### src/rtl/quantum_rng_lfsr.sv
// Random word generator: a binary counter or Galois LFSR produces one bit per enabled step.
// The bits are packed LSB-first into OUT_W-bit words and handed off through a valid/ready port.
module quantum_rng_lfsr #(
    parameter int unsigned      WIDTH = 16,
    parameter int unsigned      OUT_W = 8,
    parameter logic [WIDTH-1:0] TAPS  = 16'hB400
) (
    input  logic             clk,
    input  logic             rst_n,
    input  logic             enable,
    input  logic             mode,
    input  logic             seed_load,
    input  logic [WIDTH-1:0] seed,
    input  logic             rd_ready,
    input  logic             clear_ovf,
    output logic [OUT_W-1:0] rnd_data,
    output logic             rnd_valid,
    output logic             overrun,
    output logic             gen_bit,
    output logic [WIDTH-1:0] state_out
);

    localparam int unsigned     CntW    = (OUT_W > 1) ? $clog2(OUT_W) : 1;
    localparam logic [CntW-1:0] LastBit = CntW'(OUT_W - 1);

    logic [WIDTH-1:0] state_q, state_d;
    logic [CntW-1:0]  bitcnt_q, bitcnt_d;
    logic [OUT_W-1:0] acc_q, acc_d;
    logic [OUT_W-1:0] rnd_data_q, rnd_data_d;
    logic             rnd_valid_q, rnd_valid_d;
    logic             overrun_q, overrun_d;

    logic [OUT_W-1:0] word;
    logic             word_done;

    // Generator state, bit counter and accumulator
    always_comb begin
        state_d   = state_q;
        bitcnt_d  = bitcnt_q;
        acc_d     = acc_q;
        word      = acc_q;
        word_done = 1'b0;

        if (seed_load) begin
            // A zero seed would lock the LFSR, so it is replaced by 1 in LFSR mode
            if (mode && (seed == '0)) begin
                state_d = WIDTH'(1);
            end else begin
                state_d = seed;
            end
            bitcnt_d = '0;
            acc_d    = '0;
        end else if (enable) begin
            if (!mode) begin
                state_d = state_q + WIDTH'(1);
            end else if (state_q == '0) begin
                state_d = WIDTH'(1);
            end else begin
                state_d = (state_q >> 1) ^ (state_q[0] ? TAPS : '0);
            end

            word           = acc_q;
            word[bitcnt_q] = state_q[0];

            if (bitcnt_q == LastBit) begin
                word_done = 1'b1;
                bitcnt_d  = '0;
                acc_d     = '0;
            end else begin
                bitcnt_d = bitcnt_q + CntW'(1);
                acc_d    = word;
            end
        end
    end

    // Output handshake and overrun tracking
    always_comb begin
        rnd_data_d  = rnd_data_q;
        rnd_valid_d = rnd_valid_q;
        overrun_d   = overrun_q;

        if (clear_ovf) begin
            overrun_d = 1'b0;
        end

        if (rnd_valid_q && rd_ready) begin
            rnd_valid_d = 1'b0;
        end

        // A completion is accepted when the slot is empty or drained on this same edge
        if (word_done) begin
            if (!rnd_valid_q || rd_ready) begin
                rnd_data_d  = word;
                rnd_valid_d = 1'b1;
            end else begin
                overrun_d = 1'b1;
            end
        end
    end

    always_ff @(posedge clk or negedge rst_n) begin
        if (!rst_n) begin
            state_q     <= '0;
            bitcnt_q    <= '0;
            acc_q       <= '0;
            rnd_data_q  <= '0;
            rnd_valid_q <= 1'b0;
            overrun_q   <= 1'b0;
        end else begin
            state_q     <= state_d;
            bitcnt_q    <= bitcnt_d;
            acc_q       <= acc_d;
            rnd_data_q  <= rnd_data_d;
            rnd_valid_q <= rnd_valid_d;
            overrun_q   <= overrun_d;
        end
    end

    assign rnd_data  = rnd_data_q;
    assign rnd_valid = rnd_valid_q;
    assign overrun   = overrun_q;
    assign gen_bit   = state_q[0];
    assign state_out = state_q;

endmodule

### config.mk
export PLATFORM = ihp-sg13g2
export DESIGN_NAME = quantum_rng_lfsr
export DESIGN_NICKNAME = d
export VERILOG_FILES = /design/src/rtl/quantum_rng_lfsr.sv
export SDC_FILE = /design/constraint.sdc
export NUM_CORES = 1
export LEC_CHECK = 0
export BUFFER_PORTS_ARGS = -buffer_cell sg13g2_buf_2
export CORE_ASPECT_RATIO = 0.75
export CORE_MARGIN = 20
export CORE_UTILIZATION = 55
export CTS_CLUSTER_DIAMETER = 100
export DETAILED_ROUTE_END_ITERATION = 10
export MAX_ROUTING_LAYER = Metal4
export PLACE_DENSITY = 0.9
export SLEW_MARGIN = 20
export SYNTH_ARGS = -nofsm -noshare
export SYNTH_HDL_FRONTEND = slang
export SYNTH_SLANG_ARGS = --single-unit
### constraint.sdc
create_clock -name clk -period 1.34 [get_ports clk]
set_input_delay 0.067 -clock clk [delete_from_list [all_inputs] [get_ports clk]]
set_output_delay 0.067 -clock clk [all_outputs]
set_load 0.01 [all_outputs]
==> results of run 1 <==
-- worst max-delay path by stage --
stage | from | endpoint | slack [ns] | cells past startpoint
global placement | enable | state_out[14] | 0.28 | 8
CTS | state_out[3] | state_out[12] | 0.26 | 5
detailed placement | enable | state_out[10] | 0.25 | 8
finish | seed_load | rnd_data[1] | 0.21 | 6
global route | state_out[4] | state_out[15] | 0.09 | 4
floorplan | state_out[0] | state_out[12] | 0.34 | 6
-- through the flow --
step                hold WS [ns]  cell area (µm²)
floorplan                  0.164             4230
global placement           0.239             4660
detailed placement         0.238             4660
CTS                    0.0000159             4810
global route              0.0346             4820
finish                    0.0402             4820
-- where the power goes --
part           total, W  internal (W)  switching [W]
clock network  0.000513      0.000255       0.000258
logic          0.000364      0.000161       0.000203
registers       0.00158       0.00152      0.0000644
-- cell type report --
type / instances / area share
Clock inverter: 4 / 0.00451
Timing Repair Buffer: 88 / 0.153
Clock buffer: 9 / 0.0271
Sequential cell: 36 / 0.366
Inverter: 9 / 0.0102
Multi-Input combinational cell: 213 / 0.440
-- sequential cells by signal (all words and copies together), names as in the netlist --
name and cells:
rnd_valid 1, overrun 1, acc_q 7, state_out 16, bitcnt_q 3, rnd_data 8
-- cell families after synthesis --
logic type	Yosys count
AO/OA/AOI/OAI	67
multiplexers	6
flip-flops	36
buffers and inverters	33
AND/OR/NAND/NOR	124
XOR/XNOR	16
-- cells in the mapped netlist --
cell,count,area [µm²]
and4_1,1,14.5
buf_8,6,142
a22oi_1,4,43.4
nand3b_1,4,50.8
nand4_1,7,76.2
and3_1,3,38.1
a21oi_1,19,172
nor2b_2,1,12.7
nor3_1,6,54.4
nor2b_1,1,9.07
buf_1,12,87.1
xnor2_1,11,160
nand2_1,25,181
dfrbpq_1,36,1760
nor2_1,14,102
mux2_1,6,109
nand3_1,18,163
a221oi_1,2,29.0
buf_4,2,29.0
or4_1,1,14.5
buf_2,4,36.3
xor2_1,5,72.6
nor4_1,12,131
a21o_1,5,63.5
and2_1,3,27.2
o21ai_1,37,336
inv_1,9,49.0
nand2b_1,23,209
or2_1,3,27.2
or3_1,2,25.4
-- per-layer routing --
layer / global-route usage / wire length [µm] / share of wire
Metal5: - / 0 / 0
Metal4: 0 / 459 / 0.049
Metal3: 0.125 / 4110 / 0.44
Metal2: 0.203 / 4850 / 0.52
-- worst max-delay path, cell delays in order --
cell	delay (ns)
dlygate4sd3_1	0.36
buf_2	0.11
nor2b_2	0.15
nand3_1	0.20
buf_1	0.19
o21ai_1	0.15
-- placed cells by master (no fill, tap or decap) --
cell type / count
nor2_1: 14
and4_1: 1
xor2_1: 5
nor2b_1: 1
nor2b_2: 1
nand2b_1: 23
buf_2: 50
a22oi_1: 4
nand3b_1: 4
or4_1: 1
a21oi_1: 19
or3_1: 2
o21ai_1: 37
nor4_1: 12
mux2_1: 6
buf_4: 9
buf_1: 37
and3_1: 3
nand2_1: 25
nand3_1: 18
dfrbpq_1: 36
and2_1: 3
nor3_1: 6
dlygate4sd3_1: 1
xnor2_1: 11
inv_1: 13
nand4_1: 7
a21o_1: 5
a221oi_1: 2
or2_1: 3
==> metrics.cfg, run 1 <==
[status]
status = complete, no violations

[setup_path]
endpoint_kind = register
reg2reg_depth = 5
worstSetupStartpointType = input pin
arrival_ns = 1.21
worstSetupPathType = input pin to register
r2r_end = state_out[13]
r2r_start = state_out[3]
cp_max_fo = 8
reg2reg_slack_ns = 0.24
required_ns = 1.42

[yosys]
synth-xor-area-share = 0.0549
synthMuxAreaShare = 0.0258
synthCells = 282
yosys.area_share.simple = 0.269
synth-warning-count = 1
ys_ff_latch = 36
synth_area_mm2 = 0.00423
synth_comb_area_leader = simple AND/OR/NAND/NOR gates
synth_fp_nets = 305
synth_compound_area_frac = 0.152
ys_types = 30
syn_avg_cell_area_um2 = 15.0
yosysSeqAreaShare = 0.417

[final_layout]
area_delta_synth_final_pct = 14.1
n_antenna_cell = 0
fin_cells = 359
post-route-util = 0.666
nets = 380
fillCellCount = 366
multi_input_area_mm2 = 0.00212
layout-drive-gt1-share = 0.167
final-seq-area_mm2 = 0.00176

[global_route]
grt_usage = 0.111
grt_pass1_wl_um = 15000
antenna_found_initial = 0
grt_start_max_net_pins = 9
grt_pass1_vias = 2318
gr-total-overflow = 0

[sta]
drv_fanout = 0
final-setup-viol-count = 0
fmax_mhz = 884
finalCriticalPeriod_ns = 1.13
slew_viol_final = 0
rsz0062_at_grt = false
setup_slack_ns = 0.208
setup-tns-final_ns = 0
relSlewSlack = 0.887
fin_crit_sh = 0.845
timing_hold_violations_final = 0
skew_ns = 0.00797
worst_pin_slew_ns = 0.284

[detailed_routing]
viasPerCell = 6.47
ant_nets = 0
firstDrtPassIters = 4
wl_per_cell_um = 26.2
route.detailed.drc = 0
vias = 2324
wl_um = 9420
drt_iter0_drc = 172

[clocking]
post-cts-setup-buffers = 0
cts_tree = built
clock_latency_ns = 0.23
cts-hold-fix-buffers = 0
cts_resized = 0
cts_made_buffers = 9
clockRootBuffer = buf_4
clk_pin_slew_ns = 0.04
clockBufferDepth = 2
cts_sinks = 36
cts_htree_levels = 3

[die]
core_area_mm2 = 0.00724
fp.dieW_um = 141
initial_core_util = 0.584
fp.dieH_um = 116
fp.dieArea_mm2 = 0.0164
nWellTaps = 0
pin_count = 50
num_rows = 19

[placement]
pre_cts_slack_ns = 0.248
hpwl_um = 7390
numPlacedInstances = 345
gp_congestion = 0.605
place.port_buffers = 49

[min_path]
holdPathEnd = overrun
hold_depth = 3
hold_path.startpoint = clear_ovf
hold_class = input pin to register

[job]
max-cap-violations = 0

[power_and_ir_drop]
powerDensity_mw_per_mm2 = 510
vdd_drop_max_uv = 4850
power_leakage_nw = 176
finalPower_w = 0.00246

Note: power is estimated with default switching activity, not from simulation.
==> inputs of run 2 (changes only) <==
CORE_UTILIZATION = 51   (was 55)
PLACE_DENSITY = 0.88   (was 0.9)
clock period = 1 ns   (was 1.34 ns; I/O delays follow)
==> metrics.cfg, run 2 (synthesis gave the netlist of run 1 again) <==
[sta]
worst_pin_slew_ns = 0.289  ; was 0.284 ns
drv_fanout = 0  ; unchanged
timing_hold_violations_final = 0  ; unchanged
final-setup-viol-count = 0  ; unchanged
finalCriticalPeriod_ns = 0.989
setup-tns-final_ns = 0  ; unchanged
slew_viol_final = 0  ; unchanged
relSlewSlack = 0.885  ; was 0.887
fmax_mhz = 1010
fin_crit_sh = 0.989
skew_ns = 0.00389  ; was 0.00797 ns
setup_slack_ns = 0.0113  ; was 0.208 ns
rsz0062_at_grt = true  ; was false

[clocking]
clockRootBuffer = buf_4  ; unchanged
clk_pin_slew_ns = 0.04  ; about the same
cts_sinks = 36  ; unchanged
cts_tree = built  ; unchanged
clock_latency_ns = 0.22  ; was 0.23 ns
cts_made_buffers = 9  ; unchanged
cts_htree_levels = 3  ; unchanged
clockBufferDepth = 2  ; unchanged

[min_path]
hold_class = input pin to register  ; unchanged
hold_depth = 3  ; unchanged

[final_layout]
final_cell_mix = buf_2, buf_1, o21ai_1, dfrbpq_1, nand2_1  ; was buf_2, o21ai_1, buf_1, dfrbpq_1, nand2_1
nets = 404  ; was 380
final_common_cell = buf_2  ; unchanged
area_delta_synth_final_pct = 22.8  ; was 14.1%
fin_cells = 383  ; was 359
finalInstanceArea_mm2 = 0.00519  ; was 0.00482 mm²
fillCellCount = 400  ; was 366
n_antenna_cell = 0  ; unchanged
layout-drive-gt1-share = 0.256  ; was 0.167
largest_reg_flops = 16  ; unchanged

[setup_path]
reg2reg_depth = 5  ; unchanged
worstSetupPathType = register to register  ; was input pin to register
arrival_ns = 1.07  ; was 1.21 ns
required_ns = 1.09  ; was 1.42 ns
endpoint_kind = register  ; unchanged
worstSetupStartpointType = register  ; was input pin
cp_max_fo = 4  ; was 8
reg2reg_slack_ns = 0.01  ; was 0.24 ns

[detailed_routing]
viasPerCell = 6.37  ; was 6.47
wl_um = 10100  ; was 9420 µm
wirelength_metal2_um = 5020  ; was 4850 µm
route.detailed.drc = 0  ; unchanged
wl_metal3_um = 4610  ; was 4110 µm
drt_iter0_drc = 214  ; was 172
wl_per_cell_um = 26.4  ; was 26.2 µm
ant_nets = 0  ; unchanged
metal4WireLength_um = 482  ; was 459 µm
vias = 2441  ; was 2,324
firstDrtPassIters = 4  ; unchanged

[die]
initial_core_util = 0.534  ; was 0.584
pin_count = 50  ; unchanged
nWellTaps = 0  ; unchanged
core_area_mm2 = 0.00791  ; was 0.00724 mm²
fp.dieArea_mm2 = 0.0172  ; was 0.0164 mm²
fp.dieW_um = 145  ; was 141 µm
num_rows = 20  ; was 19
fp.dieH_um = 119  ; was 116 µm

[placement]
numPlacedInstances = 361  ; was 345
gp_congestion = 0.655  ; was 0.605
pre_cts_slack_ns = -0.0440  ; was 0.248 ns
placed_cell_area_mm2 = 0.00483  ; was 0.00466 mm²
place.port_buffers = 49  ; unchanged
hpwl_um = 7840  ; was 7390 µm

[power_and_ir_drop]
vdd_drop_max_uv = 5910  ; was 4850 µV
powerDensity_mw_per_mm2 = 652  ; was 510 mW/mm²
power_leakage_nw = 201  ; was 176 nW

[global_route]
gr-total-overflow = 0  ; unchanged
grt_start_max_net_pins = 9  ; unchanged
grt_pass1_wl_um = 15400  ; was 15,000 µm
antenna_found_initial = 0  ; unchanged
grt_usage = 0.112  ; was 0.111
grt_pass1_vias = 2353  ; was 2,318

[status]
status = complete, no violations  ; unchanged

[job]
max-cap-violations = 0  ; unchanged

[run 2: cell types whose count changed in the layout (fill, tap and decap cells not counted), moves of 6 or more]
cell      before  now
buf_2         50   66
nor4_1        12    6
dfrbpq_2       0    8
dfrbpq_1      36   28
nor4_2         0    6
[run 2: final timing paths]
path	start	end
max	state_out[3]	state_out[6]
min	clear_ovf	overrun
max reg2reg	state_out[3]	state_out[6]
min reg2reg	rnd_data[7]	rnd_data[7]
max in group asynchronous	rst_n	state_out[6]
min in group asynchronous	rst_n	rnd_data[5]
[run 2: critical path, cell delays in order, from the launching register on]
cell	delay [ns]
dfrbpq_1	0.21
and4_2	0.22
buf_2	0.10
nand3_1	0.08
xor2_1	0.12
o21ai_1	0.12
[run 2: per-stage QoR]
| stage | hold WS (ns) | utilization | power [W] |
|---|---|---|---|
| after floorplan | 0.147 | - | 0.00243 |
| after global placement | 0.243 | 0.610 | 0.00263 |
| after detailed placement | 0.245 | 0.610 | 0.00266 |
| after CTS | 0.0159 | 0.638 | 0.00335 |
| after global routing | 0.00687 | 0.656 | 0.00351 |
| final | 0.0275 | 0.656 | 0.00338 |
[run 2: repair_timing]
action,in CTS,in global routing
setup buffers,0,7
gates resized for setup,4,24
hold buffers,2,0
hold endpoints to repair,2,0
pin swaps,0,10
endpoints found under the setup margin,3,28
[run 2: final cells by class]
| type | instances | area [µm²] | area share |
|---|---|---|---|
| clock inverter | 4 | 21.8 | 0.00419 |
| timing repair buffer | 112 | 1020 | 0.197 |
| multi-input combinational | 213 | 2190 | 0.422 |
| inverter | 9 | 49.0 | 0.00943 |
| clock buffer | 9 | 131 | 0.0252 |
| sequential | 36 | 1780 | 0.342 |
[run 2: per-layer routing]
| layer | GRT usage | up-vias | part of all wire |
|---|---|---|---|
| Metal4 | 0.00220 | 0 | 0.048 |
| Metal5 | - | - | 0 |
| Metal1 | - | 1216 | - |
| Metal2 | 0.200 | 1125 | 0.50 |
| Metal3 | 0.127 | 100 | 0.46 |
[run 2: report_power, final]
part | switching (W) | internal [W] | total [W]
Clock | 0.000343 | 0.000341 | 0.000685
Combinational | 0.000320 | 0.000268 | 0.000587
Sequential | 0.0000682 | 0.00204 | 0.00211
Total | 0.000731 | 0.00265 | 0.00338
==> inputs of run 3 (changes only) <==
BUFFER_PORTS_ARGS = unset   (was -buffer_cell sg13g2_buf_2)
CORE_UTILIZATION = 55   (was 51)
DONT_BUFFER_PORTS = 1   (was unset)
PLACE_DENSITY = 0.86   (was 0.88)
clock period = 0.85 ns   (was 1 ns; I/O delays follow)
==> metrics.cfg, run 3 (synthesis gave the netlist of run 1 again) <==
[power_and_ir_drop]
vdd_drop_max_uv = 10300  ; was 5910 µV
finalPower_w = 0.00407  ; was 0.00338 W
clockPowerShare = 0.218  ; was 0.202
power_leakage_nw = 167  ; was 201 nW
share_seq_of_total_power = 0.612  ; was 0.624
intPower_w = 0.00319  ; was 0.00265 W
powerDensity_mw_per_mm2 = 768  ; was 652 mW/mm²
swShare = 0.216  ; about the same
p_comb_frac = 0.170  ; was 0.174
p_sw_w = 0.000879  ; was 0.000731 W

[clocking]
cts_made_buffers = 9  ; unchanged
clock_latency_ns = 0.23  ; was 0.22 ns
cts_sinks = 36  ; unchanged
cts_tree = built  ; unchanged
cts_htree_levels = 3  ; unchanged
clockRootBuffer = buf_4  ; unchanged
clk_pin_slew_ns = 0.05  ; was 0.04 ns
clockBufferDepth = 2  ; unchanged

[setup_path]
r2r_end = state_out[0]  ; was state_out[6]
worstSetupPathType = register to register  ; unchanged
worstSetupStartpointType = register  ; unchanged
r2r_start = state_out[2]  ; was state_out[3]
required_ns = 0.96  ; was 1.09 ns
reg2reg_slack_ns = -0.17  ; was 0.01 ns
endpoint_kind = register  ; unchanged
reg2reg_depth = 5  ; unchanged
arrival_ns = 1.13  ; was 1.07 ns
cp_max_fo = 5  ; was 4

[sta]
setup-tns-final_ns = -1.61  ; was 0 ns
skew_ns = 0.00874  ; was 0.00389 ns
hold_ws_ns = -0.129  ; was 0.0275 ns
setup_slack_ns = -0.168  ; was 0.0113 ns
final-setup-viol-count = 28  ; was 0
fin_crit_sh = 1.20  ; was 0.989
fmax_mhz = 983  ; was 1010 MHz
timing_hold_violations_final = 20  ; was 0
drv_fanout = 1  ; was 0
worst_pin_slew_ns = 0.274  ; was 0.289 ns
relSlewSlack = 0.891  ; was 0.885
slew_viol_final = 0  ; unchanged
finalCriticalPeriod_ns = 1.02  ; was 0.989 ns
rsz0062_at_grt = true  ; unchanged

[global_route]
grt_pass1_wl_um = 14800  ; was 15,400 µm
antenna_found_initial = 0  ; unchanged
grt_pass1_vias = 2280  ; was 2,353
grt_start_max_net_pins = 39  ; was 9
grt_usage = 0.110  ; was 0.112
gr-total-overflow = 0  ; unchanged

[status]
status = finished with violations  ; was complete, no violations
violations = negative hold slack, max-fanout violations, negative setup slack

[detailed_routing]
wl_per_cell_um = 30.2  ; was 26.4 µm
viasPerCell = 6.97  ; was 6.37
vias = 2487  ; was 2,441
route.detailed.drc = 0  ; unchanged
wl_um = 10800  ; was 10,100 µm
firstDrtPassIters = 5  ; was 4
drt_iter0_drc = 278  ; was 214
ant_nets = 0  ; unchanged

[die]
core_area_mm2 = 0.00724  ; was 0.00791 mm²
initial_core_util = 0.584  ; was 0.534
fp.dieArea_mm2 = 0.0164  ; was 0.0172 mm²
fp.dieH_um = 116  ; was 119 µm
num_rows = 19  ; was 20
fp.dieW_um = 141  ; was 145 µm
nWellTaps = 0  ; unchanged
pin_count = 50  ; unchanged

[min_path]
hold_class = input pin to register  ; unchanged
hold_depth = 1  ; was 3
hold_path.startpoint = seed_load  ; was clear_ovf
holdPathEnd = bitcnt_q[2]  ; was overrun

[placement]
pre_cts_slack_ns = -0.0873  ; was -0.0440 ns
hpwl_um = 6860  ; was 7840 µm
place.port_buffers = 0  ; was 49
gp_congestion = 0.640  ; was 0.655

[final_layout]
final_common_cell = buf_1  ; was buf_2
nets = 375  ; was 404
area_delta_synth_final_pct = 25.4  ; was 22.8%
n_antenna_cell = 0  ; unchanged
layout-drive-gt1-share = 0.213  ; was 0.256
largest_reg_flops = 16  ; unchanged
final_cell_mix = buf_1, o21ai_1, nand2b_1, dfrbpq_1  ; was buf_2, buf_1, o21ai_1, dfrbpq_1, nand2_1

[job]
max-cap-violations = 0  ; unchanged

run 3: worst max-delay path by stage:
stage	start	end	slack, ns	cells after the start
2_1_floorplan	state_out[4]	state_out[14]	-0.10	5
3_3_place_gp	state_out[0]	state_out[9]	-0.08	4
3_5_place_dp	state_out[3]	state_out[9]	-0.09	4
4_1_cts	state_out[2]	state_out[9]	-0.06	4
5_1_grt	state_out[3]	state_out[0]	-0.22	5
6_report	state_out[2]	state_out[0]	-0.17	5
run 3: power by group through the flow:
stage | registers [W] | clock network, W | logic (W)
finish | 0.00249 | 0.000886 | 0.000693
global placement | 0.00249 | 0 | 0.000506
detailed placement | 0.00249 | 0 | 0.000523
global route | 0.00250 | 0.000959 | 0.000743
floorplan | 0.00252 | 0 | 0.000352
CTS | 0.00248 | 0.000874 | 0.000592
run 3: layout make-up:
class	instances	area, µm²
clock buffer	12	152
clock inverter	4	21.8
fill	287	1940
inverter	9	50.8
multi-input combinational	213	2280
sequential	36	1790
timing repair buffer	83	1010
run 3: metal layers:
metal | up-vias | wire length, µm | global-route usage
Metal1 | 1160 | - | -
Metal2 | 1180 | 5070 | 0.193
Metal3 | 147 | 4940 | 0.132
Metal4 | 0 | 761 | 0
Metal5 | - | 0 | -
run 3: what timing repair did:
item	4_1_cts	5_1_grt
gates resized for setup	23	23
endpoints found under the hold margin	57	54
hold buffers	14	2
setup buffers	4	7
endpoints found under the setup margin	30	31
pin swaps	15	21
run 3: critical path, stage by stage (launching register included):
cell and delay (ns):
dfrbpq_2 0.20, buf_1 0.07, nor4_1 0.21, nand4_1 0.15
a22oi_1 0.13, mux2_1 0.13
run 3: metrics by stage:
step	util	std cells	instance area (µm²)
floorplan	-	282	4290
global placement	0.626	314	4530
detailed placement	0.626	314	4530
CTS	0.699	348	5060
global route	0.732	357	5300
finish	0.732	357	5300
